This run uses the IHP SG13G2 PDK with a modified .lib file. The gates' delay, capacitance and power values were changed, so the results differ from those of the original IHP SG13G2. The other PDK files (.lef, .gds, wire RC) are unchanged.

[src/rtl/cpu_contention.sv]
// cpu_contention: T-state scheduler for the Z80 core.
//
// Turns the 3.5 MHz T-state strobe into the CPU clock enable, runs the 48K
// frame counters, generates the 50 Hz maskable interrupt and holds the CPU
// off contended accesses while the video fetcher owns the bus.
//
// Ports:
//   clock   in   system clock
//   reset   in   asynchronous reset, active low
//   ce      in   T-state strobe, one clock wide
//   mreq    in   CPU MREQ_n
//   iorq    in   CPU IORQ_n
//   a       in   CPU address bus
//   cpu_ce  out  CPU clock enable (combinational, zero latency)
//   int_n   out  maskable interrupt, active low
//   hcount  out  T-state within line
//   vcount  out  line within frame
//   stall   out  high while the scheduler is in the stall state
module cpu_contention #(
  parameter int unsigned H_TSTATES  = 224,
  parameter int unsigned V_LINES    = 312,
  parameter int unsigned INT_LEN    = 32,
  parameter int unsigned DISP_FIRST = 64,
  parameter int unsigned DISP_LINES = 192,
  parameter int unsigned CONT_START = 0
) (
  input  logic        clock,
  input  logic        reset,
  input  logic        ce,
  input  logic        mreq,
  input  logic        iorq,
  input  logic [15:0] a,
  output logic        cpu_ce,
  output logic        int_n,
  output logic [8:0]  hcount,
  output logic [8:0]  vcount,
  output logic        stall
);

  localparam logic [8:0] HLast     = 9'(H_TSTATES - 1);
  localparam logic [8:0] VLast     = 9'(V_LINES - 1);
  localparam logic [8:0] IntLen    = 9'(INT_LEN);
  localparam logic [8:0] DispFirst = 9'(DISP_FIRST);
  localparam logic [8:0] DispLines = 9'(DISP_LINES);
  localparam logic [8:0] ContStart = 9'(CONT_START);
  localparam logic [8:0] ContLen   = 9'd128;

  typedef enum logic [1:0] {
    StIdle,
    StStall,
    StBusy
  } state_e;

  state_e     state_q, state_d;
  logic [8:0] hcount_q, hcount_d;
  logic [8:0] vcount_q, vcount_d;
  logic       int_n_q, int_n_d;

  logic       cont_req;
  logic       in_win;
  logic       busy;
  logic       stall_now;
  logic [8:0] hoff;
  logic [8:0] voff;
  logic       unused_a;

  assign unused_a = ^a[13:1];

  // Contended: memory in 0x4000-0x7FFF, or any even-port I/O.
  assign cont_req = (~mreq & (a[15:14] == 2'b01)) | (~iorq & ~a[0]);

  // Offset compares avoid a constant lower-bound compare when the start is 0.
  assign hoff   = hcount_q - ContStart;
  assign voff   = vcount_q - DispFirst;
  assign in_win = (voff < DispLines) && (hoff < ContLen);
  // Video owns the bus for the first six T-states of every eight.
  assign busy   = in_win && (hoff[2:0] < 3'd6);

  // Frame counters and registered interrupt.
  always_comb begin
    hcount_d = hcount_q;
    vcount_d = vcount_q;
    int_n_d  = int_n_q;
    if (ce) begin
      int_n_d = ~((vcount_q == 9'd0) && (hcount_q < IntLen));
      if (hcount_q == HLast) begin
        hcount_d = 9'd0;
        vcount_d = (vcount_q == VLast) ? 9'd0 : vcount_q + 9'd1;
      end else begin
        hcount_d = hcount_q + 9'd1;
      end
    end
  end

  // Scheduler: stall_now is a function of the current T-state only, so a
  // line or frame wrap while stalled is re-evaluated against the new counters.
  always_comb begin
    state_d   = state_q;
    stall_now = 1'b0;
    unique case (state_q)
      StIdle: begin
        stall_now = cont_req & busy;
        if (ce && cont_req) begin
          state_d = busy ? StStall : StBusy;
        end
      end
      StStall: begin
        stall_now = busy;
        if (ce && !busy) begin
          state_d = StBusy;
        end
      end
      StBusy: begin
        // Held until the bus cycle ends; one stall at most per cycle.
        if (ce && mreq && iorq) begin
          state_d = StIdle;
        end
      end
      default: state_d = StIdle;
    endcase
  end

  always_ff @(posedge clock or negedge reset) begin
    if (!reset) begin
      state_q  <= StIdle;
      hcount_q <= 9'd0;
      vcount_q <= 9'd0;
      int_n_q  <= 1'b1;
    end else begin
      state_q  <= state_d;
      hcount_q <= hcount_d;
      vcount_q <= vcount_d;
      int_n_q  <= int_n_d;
    end
  end

  // Reset gates the enable directly so the CPU is frozen while it is held.
  assign cpu_ce = ce & reset & ~stall_now;
  assign int_n  = int_n_q;
  assign hcount = hcount_q;
  assign vcount = vcount_q;
  assign stall  = (state_q == StStall);

endmodule

[config.mk]
export PLATFORM = ihp-sg13g2
export DESIGN_NAME = cpu_contention
export DESIGN_NICKNAME = d
export VERILOG_FILES = /design/src/rtl/cpu_contention.sv
export SDC_FILE = /design/constraint.sdc
export NUM_CORES = 1
export LEC_CHECK = 0
export BUFFER_PORTS_ARGS = -buffer_cell sg13g2_buf_1
export CAP_MARGIN = 10
export CORE_UTILIZATION = 45
export CTS_CLUSTER_SIZE = 4
export DETAILED_ROUTE_END_ITERATION = 16
export GPL_TIMING_DRIVEN = 1
export LIB_FILES = /design/modified/sg13g2_stdcell_typ_1p20V_25C.lib
export MAX_ROUTING_LAYER = Metal4
export PLACE_DENSITY_LB_ADDON = 0.08
export SLEW_MARGIN = 20
export SYNTH_ARGS = -nofsm -noshare
export SYNTH_HDL_FRONTEND = slang
export SYNTH_SLANG_ARGS = --single-unit
[constraint.sdc]
create_clock -name clock -period 2.3 [get_ports clock]
set_input_delay 0.115 -clock clock [delete_from_list [all_inputs] [get_ports clock]]
set_output_delay 0.115 -clock clock [all_outputs]
set_load 0.02 [all_outputs]
[ihp-sg13g2_excerpts/config.mk]
# From ihp-sg13g2/config.mk (excerpt)
# A value set with ?= is a default, which the design's own settings replace.
export DONT_USE_CELLS += \
sg13g2_lgcp_1 \
sg13g2_sighold \
sg13g2_slgcp_1 \
sg13g2_dfrbp_2
export CORE_MARGIN ?= 17.5
export PLACE_DENSITY ?= 0.65
export MIN_ROUTING_LAYER    ?= Metal2
export MAX_ROUTING_LAYER    ?= Metal5
[ihp-sg13g2_excerpts/tech.lef]
# From ihp-sg13g2/lef/sg13g2_tech.lef (excerpt)
LAYER Metal1
  TYPE ROUTING ;
  DIRECTION HORIZONTAL ;
  PITCH 0.42 ;
  WIDTH 0.16 ;
END Metal1
LAYER Metal2
  TYPE ROUTING ;
  DIRECTION VERTICAL ;
  PITCH 0.48 ;
  WIDTH 0.20 ;
END Metal2
LAYER Metal3
  TYPE ROUTING ;
  DIRECTION HORIZONTAL ;
  PITCH 0.42 ;
  WIDTH 0.20 ;
END Metal3
LAYER Metal4
  TYPE ROUTING ;
  DIRECTION VERTICAL ;
  PITCH 0.48 ;
  WIDTH 0.20 ;
END Metal4
LAYER Metal5
  TYPE ROUTING ;
  DIRECTION HORIZONTAL ;
  PITCH 0.42 ;
  WIDTH 0.20 ;
END Metal5
# From ihp-sg13g2/lef/sg13g2_stdcell.lef (excerpt)
SITE CoreSite
  CLASS CORE ;
  SIZE 0.48 BY 3.78 ;
END CoreSite
[ihp-sg13g2_excerpts/setRC.tcl]
# From ihp-sg13g2/setRC.tcl (excerpt)
# kohm/um and pF/um, for estimates until the routed wires are extracted.
set_layer_rc -layer Metal2 -resistance 2.53519E-03 -capacitance 1.69121E-04
set_layer_rc -layer Metal3 -resistance 1.54329E-03 -capacitance 1.82832E-04
set_layer_rc -layer Metal4 -resistance 6.31424E-04 -capacitance 1.66454E-04
set_layer_rc -layer Metal5 -resistance 6.84051E-04 -capacitance 8.57431E-05
set_wire_rc -signal -resistance 2.07259E-03 -capacitance 1.73072E-04
set_wire_rc -clock -resistance 2.48603E-03 -capacitance 1.44812E-04
[ihp-sg13g2_excerpts/modified/cells.lib]
/* modified .lib (not the original values) */
/* An excerpt, not the whole library; the values are the modified ones that the flow read. Cells:
   for some kinds of gate, the type with the most instances after synthesis of the first run. It
   also covers part of the worst setup path after layout of the first run. Delay tables are given
   for some arcs of that path, cut to the rows and columns near its slews and loads. The other
   tables are samples, cut to their first index points. Other cells, attributes and tables are
   omitted. */
/* /design/modified/sg13g2_stdcell_typ_1p20V_25C.lib (modified) */
library (sg13g2_stdcell_typ_1p20V_25C) {
  delay_model : table_lookup;
  capacitive_load_unit (1,pf);
  leakage_power_unit : "1pW";
  time_unit : "1ns";
  voltage_unit : "1V";
  nom_voltage : 1.2;
  power_lut_template (POWER_7x7ds1) {
    variable_1 : input_transition_time;
    variable_2 : total_output_net_capacitance;
  }
  lu_table_template (TIMING_DELAY_7x7ds1) {
    variable_1 : input_net_transition;
    variable_2 : total_output_net_capacitance;
  }
  power_lut_template (passive_POWER_7x1ds1) {
    variable_1 : input_transition_time;
  }
  cell (sg13g2_a21oi_1) {
    area : 9.072;
    cell_leakage_power : 74.41;
    pin (Y) {
      direction : "output";
      function : "!((A1*A2)+B1)";
      max_capacitance : 0.3;
      timing () {
        related_pin : "A1";
        timing_sense : negative_unate;
        timing_type : combinational;
        cell_rise (TIMING_DELAY_7x7ds1) {
          index_1 ("0.0186, 0.0966, 0.174");
          index_2 ("0.001, 0.0234");
          values ( \
            "0.0581686, 0.221592", \
            "0.0900833, 0.261841", \
            "0.107553, 0.29568" \
          );
        }
      }
    }
    pin (A1) {
      direction : "input";
      capacitance : 0.00358656;
    }
    pin (A2) {
      direction : "input";
      capacitance : 0.00362889;
    }
    pin (B1) {
      direction : "input";
      capacitance : 0.00342517;
    }
  }
  cell (sg13g2_and2_1) {
    area : 9.072;
    cell_leakage_power : 172.013;
    pin (X) {
      direction : "output";
      function : "(A*B)";
      max_capacitance : 0.3;
      timing () {
        related_pin : "A";
        timing_sense : positive_unate;
        timing_type : combinational;
        cell_rise (TIMING_DELAY_7x7ds1) {
          index_1 ("0.0186, 0.0966");
          index_2 ("0.001, 0.0234, 0.039");
          values ( \
            "0.0676235, 0.137784, 0.182361", \
            "0.100457, 0.17161, 0.216109" \
          );
        }
      }
    }
    pin (A) {
      direction : "input";
      capacitance : 0.00241543;
    }
    pin (B) {
      direction : "input";
      capacitance : 0.00240931;
    }
  }
  cell (sg13g2_buf_1) {
    area : 7.2576;
    pin (X) {
      direction : "output";
      function : "A";
      max_capacitance : 0.3;
      timing () {
        related_pin : "A";
        timing_sense : positive_unate;
        timing_type : combinational;
        cell_rise (TIMING_DELAY_7x7ds1) {
          index_1 ("0.0966, 0.174");
          index_2 ("0.039, 0.0648");
          values ( \
            "0.21602, 0.296453", \
            "0.240064, 0.320632" \
          );
        }
      }
    }
    pin (A) {
      direction : "input";
      capacitance : 0.00291977;
    }
  }
  cell (sg13g2_buf_8) {
    area : 23.5872;
    cell_leakage_power : 408.687;
    pin (X) {
      direction : "output";
      function : "A";
      max_capacitance : 2.4;
    }
    pin (A) {
      direction : "input";
      capacitance : 0.0110499;
    }
  }
  cell (sg13g2_dfrbpq_1) {
    area : 48.9888;
    cell_leakage_power : 439.044;
    pin (Q) {
      direction : "output";
      function : "IQ";
      max_capacitance : 0.3;
      timing () {
        related_pin : "CLK";
        timing_sense : non_unate;
        timing_type : rising_edge;
        cell_rise (TIMING_DELAY_7x7ds1) {
          index_1 ("0.0186, 0.0966");
          index_2 ("0.0234, 0.039, 0.0648");
          values ( \
            "0.276945, 0.33109, 0.420928", \
            "0.324627, 0.378918, 0.468307" \
          );
        }
      }
    }
    pin (CLK) {
      direction : "input";
      capacitance : 0.00373907;
      internal_power () {
        rise_power (passive_POWER_7x1ds1) {
          index_1 ("0.0186, 0.0966, 0.174");
          values ( \
            "0.0154655, 0.0149247, 0.0149617" \
          );
        }
      }
    }
    pin (D) {
      direction : "input";
      capacitance : 0.00191649;
    }
    pin (RESET_B) {
      direction : "input";
      capacitance : 0.00686699;
    }
    ff (IQ,IQN) {
      clear : "RESET_B'";
      clocked_on : "CLK";
      next_state : "D";
    }
  }
  cell (sg13g2_inv_1) {
    area : 5.4432;
    cell_leakage_power : 47.8824;
    pin (Y) {
      direction : "output";
      function : "!(A)";
      max_capacitance : 0.3;
      timing () {
        related_pin : "A";
        timing_sense : negative_unate;
        timing_type : combinational;
        cell_rise (TIMING_DELAY_7x7ds1) {
          index_1 ("0.0186, 0.0966");
          index_2 ("0.001, 0.0234, 0.039");
          values ( \
            "0.0187139, 0.0772562, 0.116605", \
            "0.0362484, 0.115915, 0.156831" \
          );
        }
      }
    }
    pin (A) {
      direction : "input";
      capacitance : 0.00306817;
    }
  }
  cell (sg13g2_mux2_1) {
    area : 18.144;
    cell_leakage_power : 224.168;
    pin (X) {
      direction : "output";
      function : "(!S*A0)+(S*A1)";
      max_capacitance : 0.3;
      timing () {
        related_pin : "A1";
        timing_sense : positive_unate;
        timing_type : combinational;
        cell_fall (TIMING_DELAY_7x7ds1) {
          index_1 ("0.0966, 0.174");
          index_2 ("0.001, 0.0234");
          values ( \
            "0.100367, 0.159461", \
            "0.119105, 0.179857" \
          );
        }
      }
    }
    pin (A0) {
      direction : "input";
      capacitance : 0.0035313;
    }
    pin (A1) {
      direction : "input";
      capacitance : 0.00366345;
    }
    pin (S) {
      direction : "input";
      capacitance : 0.00641389;
    }
  }
  cell (sg13g2_nand3_1) {
    area : 9.072;
    cell_leakage_power : 83.6974;
    pin (Y) {
      direction : "output";
      function : "!(A*B*C)";
      max_capacitance : 0.3;
      internal_power () {
        related_pin : "C";
        rise_power (POWER_7x7ds1) {
          index_1 ("0.0186, 0.0966");
          index_2 ("0.001, 0.0234, 0.039");
          values ( \
            "0.00358569, 0.00360386, 0.00354346", \
            "0.003262, 0.00344119, 0.00343235" \
          );
        }
      }
    }
    pin (A) {
      direction : "input";
      capacitance : 0.0037149;
    }
    pin (B) {
      direction : "input";
      capacitance : 0.00388224;
    }
    pin (C) {
      direction : "input";
      capacitance : 0.00384313;
    }
  }
  cell (sg13g2_nand4_1) {
    area : 10.8864;
    pin (Y) {
      direction : "output";
      function : "!(A*B*C*D)";
      max_capacitance : 0.3;
      timing () {
        related_pin : "B";
        timing_sense : negative_unate;
        timing_type : combinational;
        cell_fall (TIMING_DELAY_7x7ds1) {
          index_1 ("0.174, 0.3294");
          index_2 ("0.001, 0.0234");
          values ( \
            "0.139799, 0.37703", \
            "0.172023, 0.443862" \
          );
        }
      }
      timing () {
        related_pin : "C";
        timing_sense : negative_unate;
        timing_type : combinational;
        cell_fall (TIMING_DELAY_7x7ds1) {
          index_1 ("0.0186, 0.0966, 0.174");
          index_2 ("0.0234, 0.039");
          values ( \
            "0.311108, 0.459341", \
            "0.347393, 0.496131", \
            "0.378936, 0.528513" \
          );
        }
      }
    }
    pin (A) {
      direction : "input";
      capacitance : 0.00370363;
    }
    pin (B) {
      direction : "input";
      capacitance : 0.00388334;
    }
    pin (C) {
      direction : "input";
      capacitance : 0.0039075;
    }
    pin (D) {
      direction : "input";
      capacitance : 0.00386915;
    }
  }
  cell (sg13g2_nor2_1) {
    area : 7.2576;
    cell_leakage_power : 63.0219;
    pin (Y) {
      direction : "output";
      function : "!(A+B)";
      max_capacitance : 0.3;
    }
    pin (A) {
      direction : "input";
      capacitance : 0.0040137;
    }
    pin (B) {
      direction : "input";
      capacitance : 0.00385316;
    }
  }
  cell (sg13g2_nor2_2) {
    area : 10.8864;
    pin (Y) {
      direction : "output";
      function : "!(A+B)";
      max_capacitance : 0.3;
      timing () {
        related_pin : "A";
        timing_sense : negative_unate;
        timing_type : combinational;
        cell_rise (TIMING_DELAY_7x7ds1) {
          index_1 ("0.174, 0.3294, 0.6408");
          index_2 ("0.001, 0.0234");
          values ( \
            "0.0768281, 0.165552", \
            "0.0913005, 0.204437", \
            "0.106661, 0.261263" \
          );
        }
      }
    }
    pin (A) {
      direction : "input";
      capacitance : 0.00766038;
    }
    pin (B) {
      direction : "input";
      capacitance : 0.0073977;
    }
  }
  cell (sg13g2_o21ai_1) {
    area : 9.072;
    cell_leakage_power : 139.304;
    pin (Y) {
      direction : "output";
      function : "!((A1+A2)*B1)";
      max_capacitance : 0.3;
      timing () {
        related_pin : "A1";
        timing_sense : negative_unate;
        timing_type : combinational;
        cell_rise (TIMING_DELAY_7x7ds1) {
          index_1 ("0.0186, 0.0966");
          index_2 ("0.001, 0.0234, 0.039");
          values ( \
            "0.046789, 0.156539, 0.231689", \
            "0.0667438, 0.179222, 0.25457" \
          );
        }
      }
    }
    pin (A1) {
      direction : "input";
      capacitance : 0.00465274;
    }
    pin (A2) {
      direction : "input";
      capacitance : 0.00461003;
    }
    pin (B1) {
      direction : "input";
      capacitance : 0.00442929;
    }
  }
  cell (sg13g2_or2_1) {
    area : 9.072;
    cell_leakage_power : 72.3838;
    pin (X) {
      direction : "output";
      function : "(A+B)";
      max_capacitance : 0.3;
      timing () {
        related_pin : "A";
        timing_sense : positive_unate;
        timing_type : combinational;
        cell_rise (TIMING_DELAY_7x7ds1) {
          index_1 ("0.0186, 0.0966, 0.174");
          index_2 ("0.001, 0.0234");
          values ( \
            "0.049039, 0.106437", \
            "0.0813714, 0.139224", \
            "0.102222, 0.160832" \
          );
        }
      }
    }
    pin (A) {
      direction : "input";
      capacitance : 0.00293781;
    }
    pin (B) {
      direction : "input";
      capacitance : 0.00273357;
    }
  }
  cell (sg13g2_xnor2_1) {
    area : 14.5152;
    cell_leakage_power : 148.023;
    pin (Y) {
      direction : "output";
      function : "!(A^B)";
      max_capacitance : 0.3;
      timing () {
        related_pin : "A";
        timing_sense : non_unate;
        timing_type : combinational;
        cell_rise (TIMING_DELAY_7x7ds1) {
          index_1 ("0.0186, 0.0966, 0.174");
          index_2 ("0.001, 0.0234, 0.039");
          values ( \
            "0.0429729, 0.147268, 0.218314", \
            "0.0647309, 0.172681, 0.244014", \
            "0.0782473, 0.19463, 0.26658" \
          );
        }
      }
      internal_power () {
        related_pin : "B";
        rise_power (POWER_7x7ds1) {
          index_1 ("0.0186, 0.0966");
          index_2 ("0.001, 0.0234");
          values ( \
            "0.0142388, 0.0141797", \
            "0.0136353, 0.0139175" \
          );
        }
      }
    }
    pin (A) {
      direction : "input";
      capacitance : 0.00517205;
    }
    pin (B) {
      direction : "input";
      capacitance : 0.00468125;
    }
  }
}
# results with the modified .lib
Word level (Yosys, flattened, before mapping)

Cells that the tools add are included.
Widths: inputs -> output; s select.

Flip-flop bits (word level): 21
Input port bits: 21
Output and inout bits: 21

Multiplexer cells: 8
Add/subtract/negate cells: 3
Equal/unequal tests: 8
Reductions and logical operators: 12
$lt $le $gt $ge: 4
Bitwise gates (word level): 11

Operator list:

| kind                | number |
|---|---|
| $add 9x1->9 const B | 2 |
| $lt 9x8->1 const B  | 2 |
| $mux 9              | 2 |
| $eq 9x8->1 const B  | 1 |
| $eq 9x9->1 const B  | 1 |
| $logic_not 9->1     | 1 |
| $lt 9x6->1 const B  | 1 |
| $sub 9x7->9 const B | 1 |
| $mux 2              | 4 |
| $logic_and 1x1->1   | 7 |
| $pmux 2 s3          | 1 |
| $and 1x1->1         | 5 |
| $not 1->1           | 5 |
| $eq 2x1->1 const B  | 2 |
| $ne 2x2->1 const B  | 2 |
| $lt 3x3->1 const B  | 1 |
| $reduce_and 3->1    | 1 |
| $eq 2x2->1 const B  | 1 |
| $logic_not 2->1     | 1 |
| $ne 2x1->1 const B  | 1 |
| $pmux 1 s2          | 1 |
| $reduce_and 2->1    | 1 |
| $logic_not 1->1     | 1 |
| $or 1x1->1          | 1 |

Longest topological paths before layout

Gate-level depths: netlist of the first run.

Word-level depth: 8
Mapped depth: 5
Mapped depth without buffers: 4

Worst setup path before layout of the first run

Ideal clock, no wire load.

Path type: register to register
Start point: register hcount_q[1] (netlist: hcount[1])
End point: register vcount_q[3] (netlist: vcount[3])
Setup time: 150 ps
Data arrival time: 1,332 ps
Slack: 817 ps
Clock period less this slack: 1,483 ps
Cell stages (with the launch flop): 5
Path buffers: 0
Path through: dfrbpq_1 -> nand4_1 -> nor4_2 -> nor2b_2 -> mux2_1

Longest elaborated chain between the ends: 2

Ends and longest elaborated chain:

| what                       | line | source |
|---|---|---|
| start, declared            | 55   | `logic [8:0] hcount_q, hcount_d;` |
| start signal, assigned     | 131  | `hcount_q <= hcount_d;` |
| $eq 9x8->1                 | 86   | `if (hcount_q == HLast) begin` |
| $reduce_and 2->1 (no line) | -    |  |
| end signal, assigned       | 132  | `vcount_q <= vcount_d;` |
| end, declared              | 56   | `logic [8:0] vcount_q, vcount_d;` |

Every way passes these cells.
A chain may end at the register's enable or synchronous reset.

Worst setup path in the final report of the first run

Start point: register hcount_q[1] (netlist: hcount[1])
End point: register vcount_q[5] (netlist: vcount[5])

The elaborated chain is that of the path after synthesis.

The excerpt's cells in the synthesized netlist of the first run

Cells by type:

| cell                          | number | total area (µm²) |
|---|---|---|
| dfrbpq_1                      | 21     | 1,028.8 |
| nand3_1                       | 10     | 90.7 |
| xnor2_1                       | 9      | 130.6 |
| nor2_1                        | 8      | 58.1 |
| inv_1                         | 7      | 38.1 |
| a21oi_1                       | 6      | 54.4 |
| mux2_1                        | 5      | 90.7 |
| nand4_1                       | 5      | 54.4 |
| and2_1                        | 4      | 36.3 |
| o21ai_1                       | 2      | 18.1 |
| or2_1                         | 2      | 18.1 |
| buf_8                         | 1      | 23.6 |
| nor2_2                        | 1      | 10.9 |
| buf_1                         | 1      | 7.3 |
| types not in the excerpt (13) | 33     | 361.1 |
| all cells                     | 115    | 2,021.2 |

Worst setup path after layout of the first run, arc by arc

With extracted wires. A load is pins plus wire; the timer also models wire resistance, so a delay can differ from the table's value at that load.

Path type: register to register
Clock arrival at the launching flip-flop: 0.2371 ns

Arc by arc:

| cell     | pins     | edges        | wire delay to the input (ns) | input transition (ns) | fanout | output load (pF) | cell delay (ns) |
|---|---|---|---|---|---|---|---|
| dfrbpq_1 | CLK -> Q | rise -> rise | 0.0000                       | 0.0823                | 5      | 0.0261           | 0.3251 |
| nand4_1  | C -> Y   | rise -> fall | 0.0003                       | 0.1398                | 5      | 0.0381           | 0.5052 |
| nor2_2   | A -> Y   | fall -> rise | 0.0009                       | 0.5274                | 3      | 0.0101           | 0.1580 |
| buf_1    | A -> X   | rise -> rise | 0.0000                       | 0.1206                | 8      | 0.0436           | 0.2372 |
| nand4_1  | B -> Y   | rise -> fall | 0.0005                       | 0.2045                | 1      | 0.0049           | 0.1884 |
| mux2_1   | A1 -> X  | fall -> fall | 0.0000                       | 0.1487                | 1      | 0.0056           | 0.1253 |

Data arrival time: 1.7782 ns
Required time: 2.4156 ns
Slack: 0.6374 ns

# results with the modified .lib
==> key figures, run 1 <==
Clock network
  • Cts hold-fix bufs: 0
  • Worst-path clk slew: 0.09 ns
  • Post_cts resized: 0
  • Root buffer cell: buf_2
  • Clk buf depth: 2
  • CTS tree: done
  • H-tree depth: 2
  • Clock sinks: 21
  • Setup bufs post-CTS: 0
  • Clock Latency Late Sink: 0.24 ns
  • CTS buffer count: 5

Placed design
  • Post-DP HPWL: 2730 um
  • Placed cell area: 0.00223 mm^2
  • I/O Buffers: 28
  • Pre-CTS setup slack: 0.666 ns
  • Routability congestion estimate: 0.636

Worst hold path
  • Hold path startpoint: ce
  • Worst min-delay path class: in2reg

Power and ir drop
  • Clock network fraction of design power: 16.6%
  • Sw frac: 19.6%
  • Maximum vdd drop: 2760 uV
  • P_int: 1.04 mW
  • Leak: 131 nW
  • Comb pwr share: 16.4%
  • Pwr per Cell Area: 561 mW/mm^2
  • Total design power: 1.29 mW
  • Net Sw Power: 254 uW
  • Flop pwr share: 67.1%

Worst setup path
  • CP endpoint kind: flop
  • Slowest stage delay, CP: 0.51 ns
  • Crit Path Class: reg2reg
  • Worst r2r src: hcount[1]
  • Cell Chain, Critical Path: nand4_1, nor2_2, buf_1, nand4_1, mux2_1
  • Setup crit start kind: flop
  • CP Launch Point: hcount[1]
  • Critical path data required time: 2.42 ns
  • Crit-path most repeated cell: nand4_1
  • Critical Path AT: 1.78 ns
  • Crit-path slowest cell: nand4_1
  • CP Max Fanout: 8

Global routing
  • Overall Global Routing Usage: 7.04%
  • Vias in the first global route: 930
  • GR Util Metal2: 14.0%
  • Largest net degree at the start of global routing: 9
  • First-pass GRT wire length: 5780 um
  • Initial antenna violation count: 0
  • Total grt overflow: 0
  • Busiest layer in global routing: Metal2
  • Metal3 usage: 7.13%
  • Metal4 Use GR: 0%

Drt
  • Vias post-DR: 882
  • 1st-pass router iterations: 4
  • Detailed Route Iter0 Violations: 44
  • Routed vias/inst: 5.73
  • DR WL/cell: 22.8 um
  • DRC viols: 0
  • Antenna viol nets, final: 0
  • Final Routed Wirelength: 3510 um

Timing
  • Setup ws final: 0.637 ns
  • Setup violators final: 0
  • Fmax: 601 MHz
  • Max-fanout violation count: 0
  • RSZ-0062 raised after global routing: false
  • Worst Tran Pin Value: 0.527 ns
  • Final Skew: 0.00459 ns
  • Slew HR: 79.0%
  • Pins over their slew limit: 0
  • Period utilization: 72.3%
  • Fin crit period: 1.66 ns
  • Final-report hold violation count: 0
  • Final setup TNS: 0 ns

Cells and area
  • Final core utilization: 53.7%
  • Register Area: 0.00103 mm^2
  • Area growth from synthesis to layout: 13.9%
  • Multi-input gate area in the final layout: 924 um^2
  • N_diodes: 0
  • Layout cell share with drive strength beyond 1: 7.14%
  • Final Cell Area: 0.00230 mm^2
  • Fill cell count: 263
  • Nets@finish: 174

Status
  • Status: completed

Floorplan
  • Top Ports: 42
  • Die height: 102 um
  • Die Area: 0.0104 mm^2
  • Die Wd: 102 um
  • Tap Count: 0
  • CORE AREA: 0.00429 mm^2
  • Initial core utilization: 47.1%
  • # rows: 17

Logic synthesis
  • Most frequent cell after synthesis: dfrbpq_1
  • Post-synthesis sequential area ratio: 50.9%
  • Synth top area cells: dfrbpq_1 51%, xnor2_1 6.5%, mux2_1 4.5%, nand3_1 4.5%, nor2_1 2.9%
  • Cells after synthesis: 115
  • Synth Flop Type: dfrbpq_1
  • Synthesized Nets: 136
  • Commonest cells in the netlist: 21 x dfrbpq_1, 10 x nand3_1, 9 x xnor2_1, 8 x nor2_1
  • Yosys cell types: 27
  • Mean Syn Cell Area: 17.6 um^2
  • FF+latch count, synth: 21
  • Area leader, netlist: dfrbpq_1
  • Synth warn: 1
  • Mapped Area: 0.00202 mm^2
  • Share of the synthesized area in the top cell type: 50.9%

Job
  • Max cap viols: 0
## stage by stage
step | hold WS (ns) | cells
floorplan | 0.236 | 115
global placement | 0.327 | 146
detailed placement | 0.331 | 146
CTS | 0.196 | 154
global route | 0.183 | 154
finish | 0.200 | 154
## cell families (layout without fill, tap and decap cells)
family | after synthesis | after routing | share of synthesized area [%]
AOI/OAI and AO/OA | 11 | 11 | 5.48
xor gates and xnor gates | 12 | 12 | 8.62
buffers and inverters | 9 | 48 | 3.41
DFF | 21 | 21 | 50.9
muxes | 5 | 5 | 4.49
and+or+nand+nor | 57 | 57 | 27.1
## metal layers
layer   wire length, um  share of wire (%)
Metal2             1980                 56
Metal3             1490                 42
Metal4               37                1.1
Metal5                0                  0
## path summary, 6_finish.rpt
kind | endpoint | slack, ns | cells after the start
min in group asynchronous | hcount[6] | 0.30 | 1
max in group asynchronous | vcount[8] | 1.59 | 2
min reg2reg | int_n | 0.36 | 2
max reg2reg | vcount[5] | 0.64 | 5
max | vcount[5] | 0.64 | 5
min | state_q[0] | 0.20 | 3
## flip-flops by register name, indices dropped and copies added, names as in the netlist
name / cells
int_n: 1
hcount: 9
state_q: 2
vcount: 9
## power by group through the flow
stage / combinational (mW) / clock (mW) / sequential [mW]
2_1_floorplan: 0.115 / 0 / 0.906
3_3_place_gp: 0.214 / 0 / 0.882
3_5_place_dp: 0.215 / 0 / 0.885
4_1_cts: 0.216 / 0.219 / 0.867
5_1_grt: 0.230 / 0.232 / 0.873
6_report: 0.212 / 0.214 / 0.867
## placed cells by master (no fill, tap or decap), drive strengths merged, types with 4 or more instances in the layout
cell type / count
mux2: 5
nand3: 10
nand2: 7
nand4: 5
nor2: 9
buf: 41
and2: 4
dfrbpq: 21
a21oi: 6
xnor2: 9
nor4: 4
inv: 7
nor3: 6
## critical path: cells and delay by family (launching register included)
family | cells | cell delay [ns]
AND/OR/NAND/NOR | 3 | 0.86
multiplexers | 1 | 0.13
buffers and inverters | 1 | 0.24
flip-flops | 1 | 0.33
## area by class of cell
class	count	share of cell area (%)
Clock buffer	8	3.15
Sequential cell	21	44.7
Inverter	7	1.65
Multi-Input combinational cell	85	40.1
Timing Repair Buffer	33	10.4
Power figures use the tool's default switching activity.
==> run 2, diff against run 1 <==
==> constraint.sdc (replaced) <==
create_clock -name clock -period 1.6 [get_ports clock]
set_input_delay 0.08 -clock clock [delete_from_list [all_inputs] [get_ports clock]]
set_output_delay 0.08 -clock clock [all_outputs]
set_load 0.02 [all_outputs]
# results with the modified .lib
==> run 2 against run 1 <==
Critical path depth stayed put. Maximum frequency up 14%. Highest routed layer unchanged. Utilization up 0.85 points. Final cell count up 3.2%. Sequential share of layout area down 0.69 points. Routed wire length grew 5.6%.
==> key figures, run 2 (synthesis gave the netlist of run 1 again) <==
Timing
  • Max-fanout violation count: 0 (unchanged)
  • RSZ-0062 raised after global routing: false
  • Period utilization: 91.0% (+19 points)
  • Fin crit period: 1.46 ns (-0.207 ns)
  • Final Skew: 0.0110 ns (+0.00642 ns)
  • Setup violators final: 0 (unchanged)
  • Worst Tran Pin Value: 0.324 ns (-0.203 ns)
  • Final-report hold violation count: 0 (unchanged)
  • Final setup TNS: 0 ns (unchanged)
  • Fmax: 687 MHz (+14%)
  • Pins over their slew limit: 0 (unchanged)
  • Slew HR: 87.1% (+8.1 points)

Clock network
  • CTS tree: done
  • Root buffer cell: buf_2
  • H-tree depth: 2 (unchanged)
  • Clock sinks: 21 (unchanged)
  • CTS buffer count: 5 (unchanged)
  • Clock Latency Late Sink: 0.24 ns (about the same)
  • Post_cts resized: 0 (unchanged)
  • Setup bufs post-CTS: 0 (unchanged)
  • Worst-path clk slew: 0.09 ns (about the same)
  • Clk buf depth: 2 (unchanged)
  • Cts hold-fix bufs: 0 (unchanged)

Cells and area
  • Most frequent cells in the layout: 38 x buf_1, 21 x dfrbpq_1, 10 x nand3_1, 9 x xnor2_1
  • Area growth from synthesis to layout: 15.7%
  • N_diodes: 0 (unchanged)
  • Layout cell share with drive strength beyond 1: 6.92% (-0.22 points)
  • Most common cell after layout, fill and taps aside: buf_1
  • Nets@finish: 179 (+2.9%)

Worst setup path
  • Critical Path AT: 1.58 ns (-0.20 ns)
  • CP endpoint kind: flop
  • Setup crit start kind: flop
  • Crit Path Class: reg2reg
  • CP Max Fanout: 5 (-3)
  • Critical path data required time: 1.72 ns (-0.70 ns)

Placed design
  • Post-DP HPWL: 2890 um (+5.7%)
  • Routability congestion estimate: 0.636 (about the same)
  • I/O Buffers: 28 (unchanged)

Drt
  • 1st-pass router iterations: 4 (unchanged)
  • Routed vias/inst: 5.67 (-0.95%)
  • Vias post-DR: 902 (+2.3%)
  • DRC viols: 0 (unchanged)
  • Final Routed Wirelength: 3710 um (+5.6%)
  • DR WL/cell: 23.3 um (+2.3%)
  • Detailed Route Iter0 Violations: 54 (+23%)
  • Antenna viol nets, final: 0 (unchanged)

Floorplan
  • CORE AREA: 0.00429 mm^2 (unchanged)
  • Die Area: 0.0104 mm^2 (unchanged)
  • Die Wd: 102 um (unchanged)
  • Top Ports: 42 (unchanged)
  • # rows: 17 (unchanged)
  • Die height: 102 um (unchanged)
  • Tap Count: 0 (unchanged)
  • Initial core utilization: 47.1% (unchanged)

Power and ir drop
  • Pwr per Cell Area: 797 mW/mm^2 (+42%)
  • Leak: 130 nW (-1.0%)
  • Maximum vdd drop: 2660 uV (-3.7%)
  • Total design power: 1.86 mW (+44%)

Global routing
  • Vias in the first global route: 970 (+4.3%)
  • Overall Global Routing Usage: 7.53% (+0.49 points)
  • First-pass GRT wire length: 6080 um (+5.2%)
  • Largest net degree at the start of global routing: 9 (unchanged)
  • Total grt overflow: 0 (unchanged)
  • Initial antenna violation count: 0 (unchanged)

Job
  • Max cap viols: 0 (unchanged)

Status
  • Status: completed

Worst hold path
  • Worst min-delay path class: in2reg
[run 2: changes by cell type in the layout (fill, tap and decap cells not counted)]
cell   delta
buf_1     +5
[run 2: per-layer routing]
metal	GRT usage, %	wire (um)	vias up
Metal4	0	57	0
Metal1	-	-	504
Metal3	8.12	1520	21
Metal5	-	0	-
Metal2	14.3	2120	377
[run 2: cell type report]
cell class | count | area [um^2]
Sequential cell | 21 | 1030
Inverter | 7 | 38.1
Fill cell | 250 | 1950
Clock buffer | 8 | 72.6
Timing Repair Buffer | 38 | 276
Multi-Input combinational cell | 85 | 924
[run 2: critical path: stages, from the launching register on]
cell and delay [ns]:
dfrbpq_1 0.32, nand4_1 0.18, buf_1 0.20, nor4_2 0.30, nor2b_2 0.20, mux2_1 0.14
[run 2: path summary, 6_finish.rpt]
| kind | from | to | slack [ns] | cells after the start |
|---|---|---|---|---|
| min in group asynchronous | reset | hcount[5] | 0.21 | 1 |
| hold reg to reg | int_n | int_n | 0.35 | 2 |
| hold / removal | ce | state_q[0] | 0.16 | 3 |
| setup reg to reg | hcount[1] | vcount[3] | 0.14 | 5 |
| max in group asynchronous | reset | int_n | 0.96 | 2 |
| setup / recovery | hcount[1] | vcount[3] | 0.14 | 5 |
[run 2: per-stage QoR]
| step | hold WS, ns | util, % | setup slack, ns | instance area (um^2) | cells |
|---|---|---|---|---|---|
| after floorplan | 0.201 | - | 0.117 | 2020 | 115 |
| after detailed placement | 0.331 | 52.9 | 0.153 | 2270 | 151 |
| after global routing | 0.139 | 54.5 | 0.0225 | 2340 | 159 |
| after global placement | 0.326 | 52.9 | 0.206 | 2270 | 151 |
| final | 0.156 | 54.5 | 0.144 | 2340 | 159 |
| after CTS | 0.156 | 54.5 | 0.137 | 2340 | 159 |
[run 2: report_power, final]
| part | total, mW | switching [mW] | internal (mW) |
|---|---|---|---|
| clock network | 0.308 | 0.139 | 0.170 |
| registers | 1.24 | 0.0737 | 1.16 |
| logic | 0.318 | 0.153 | 0.165 |
==> run 3, diff against run 2 <==
--- a/config.mk
+++ b/config.mk
@@ -5,7 +5,7 @@
 export SDC_FILE = /design/constraint.sdc
 export NUM_CORES = 1
 export LEC_CHECK = 0
-export BUFFER_PORTS_ARGS = -buffer_cell sg13g2_buf_1
+export BUFFER_PORTS_ARGS = -buffer_cell sg13g2_buf_4
 export CAP_MARGIN = 10
 export CORE_UTILIZATION = 45
 export CTS_CLUSTER_SIZE = 4
# results with the modified .lib
==> run 3 against run 2 <==
Setup slack improved by 0.0025 ns. Routed wire length decreased by 0.54%. Count of clock-buffer cells in the layout unchanged. Clock power about the same. Total power increased by 6.3%. Worst hold slack got worse by 0.082 ns.
==> key figures, run 3 (synthesis gave the netlist of run 1 again) <==
Status
  • Status: completed

Worst setup path
  • FF-to-FF path depth: 5 (unchanged)
  • Critical path endpoint: vcount[3]
  • Crit-path slowest cell: dfrbpq_1
  • Setup crit start kind: flop
  • CP Max Fanout: 5 (unchanged)
  • CP endpoint kind: flop
  • Reg2reg end: vcount[3]
  • Worst R2R Setup Slack: 0.15 ns (about the same)
  • Slowest stage delay, CP: 0.32 ns (about the same)
  • Critical Path AT: 1.58 ns (about the same)
  • Crit Path Class: reg2reg
  • Worst r2r src: hcount[1]
  • Cell Chain, Critical Path: nand4_1, buf_1, nor4_2, nor2b_2, mux2_1
  • CP Launch Point: hcount[1]
  • Critical path data required time: 1.72 ns (about the same)

Floorplan
  • Die height: 102 um (unchanged)
  • Die Wd: 102 um (unchanged)
  • Tap Count: 0 (unchanged)
  • Initial core utilization: 47.1% (unchanged)
  • Top Ports: 42 (unchanged)
  • Die Area: 0.0104 mm^2 (unchanged)
  • # rows: 17 (unchanged)
  • CORE AREA: 0.00429 mm^2 (unchanged)

Clock network
  • CTS buffer count: 5 (unchanged)
  • Clock Latency Late Sink: 0.25 ns (about the same)
  • Clock sinks: 21 (unchanged)
  • H-tree depth: 2 (unchanged)
  • Cts hold-fix bufs: 0 (unchanged)
  • Root buffer cell: buf_2
  • Clk buf depth: 2 (unchanged)
  • Post_cts resized: 0 (unchanged)
  • Worst-path clk slew: 0.09 ns (about the same)
  • Setup bufs post-CTS: 0 (unchanged)
  • CTS tree: done

Placed design
  • Post-DP HPWL: 2920 um (+1.2%)
  • Dpl cells: 151 (unchanged)
  • Placed cell area: 0.00247 mm^2 (+9.0%)
  • Routability congestion estimate: 0.623 (-2.1%)
  • Pre-CTS setup slack: 0.128 ns (-0.0249 ns)
  • I/O Buffers: 28 (unchanged)

Cells and area
  • Final Cell Area: 0.00254 mm^2 (+8.8%)
  • Final core utilization: 59.3% (+4.8 points)
  • N_diodes: 0 (unchanged)
  • Most common cell after layout, fill and taps aside: buf_4
  • Final cell count without fillers: 159 (unchanged)
  • Nets@finish: 179 (unchanged)
  • Layout cell share with drive strength beyond 1: 25.2% (+18 points)
  • Area growth from synthesis to layout: 25.9%
  • Most frequent cells in the layout: 28 x buf_4, 21 x dfrbpq_1, 10 x nand3_1

Global routing
  • Total grt overflow: 0 (unchanged)
  • GR Util Metal2: 14.2% (-0.094 points)
  • Busiest layer in global routing: Metal2
  • Initial antenna violation count: 0 (unchanged)
  • Vias in the first global route: 937 (-3.4%)
  • First-pass GRT wire length: 5920 um (-2.7%)
  • Overall Global Routing Usage: 7.43% (-0.097 points)
  • Metal3 usage: 7.95% (-0.17 points)
  • Metal4 Use GR: 0% (unchanged)
  • Largest net degree at the start of global routing: 9 (unchanged)

Timing
  • Period utilization: 90.8% (-0.16 points)
  • Max-fanout violation count: 0 (unchanged)
  • Pins over their slew limit: 0 (unchanged)
  • Fmax: 688 MHz (+0.17%)
  • Final setup TNS: 0 ns (unchanged)
  • RSZ-0062 raised after global routing: false
  • Final-report hold violation count: 0 (unchanged)
  • Hold_ws: 0.0744 ns (-0.0817 ns)
  • Setup violators final: 0 (unchanged)
  • Setup ws final: 0.147 ns (+0.00248 ns)
  • Final Skew: 0.00987 ns (-0.00113 ns)
  • Fin crit period: 1.45 ns (-0.00248 ns)
  • Worst Tran Pin Value: 0.352 ns (+0.0276 ns)
  • Slew HR: 86.0% (-1.1 points)

Worst hold path
  • Hold Path Cell Cnt: 3 (unchanged)
  • Worst min-delay path class: in2reg

Power and ir drop
  • Total design power: 1.98 mW (+6.3%)
  • Leak: 119 nW (-8.3%)
  • Maximum vdd drop: 4540 uV (+71%)
  • Pwr per Cell Area: 779 mW/mm^2 (-2.3%)

Drt
  • 1st-pass router iterations: 4 (unchanged)
  • Antenna viol nets, final: 0 (unchanged)
  • DRC viols: 0 (unchanged)
  • Detailed Route Iter0 Violations: 65 (+20%)
  • DR WL/cell: 23.2 um (-0.54%)
  • Routed vias/inst: 5.69 (+0.33%)
  • Final Routed Wirelength: 3690 um (-0.54%)
  • Vias post-DR: 905 (+0.33%)

Job
  • Max cap viols: 0 (unchanged)
run 3: metal layers:
layer,wire [um],part of all wire [%],vias up
Metal1,-,-,505
Metal3,1570,42,4
Metal5,0,0,-
Metal2,2080,56,396
Metal4,40,1.1,0
run 3: worst max-delay path: cells and delay by family (launching register included):
kind	cells	cell delay, ns
buffers and inverters	1	0.20
DFF	1	0.32
muxes	1	0.13
and+or+nand+nor	3	0.68
run 3: worst min path at each step:
stage / from / end / slack [ns]
final: ce / state_q[0] / 0.07
after global routing: reset / hcount[8] / 0.06
after CTS: ce / state_q[0] / 0.06
after detailed placement: ce / state_q[0] / 0.35
after global placement: int_n / int_n / 0.33
after floorplan: reset / hcount[0] / 0.20
run 3: final cells by class:
class,count,area [um^2]
fill,247,1740
sequential,21,1030
multi-input combinational,85,924
timing repair buffer,38,481
clock buffer,8,72.6
inverter,7,38.1
run 3: where the power goes:
group          internal, mW  switching [mW]
clock                 0.170           0.141
combinational         0.270           0.163
sequential             1.16          0.0726
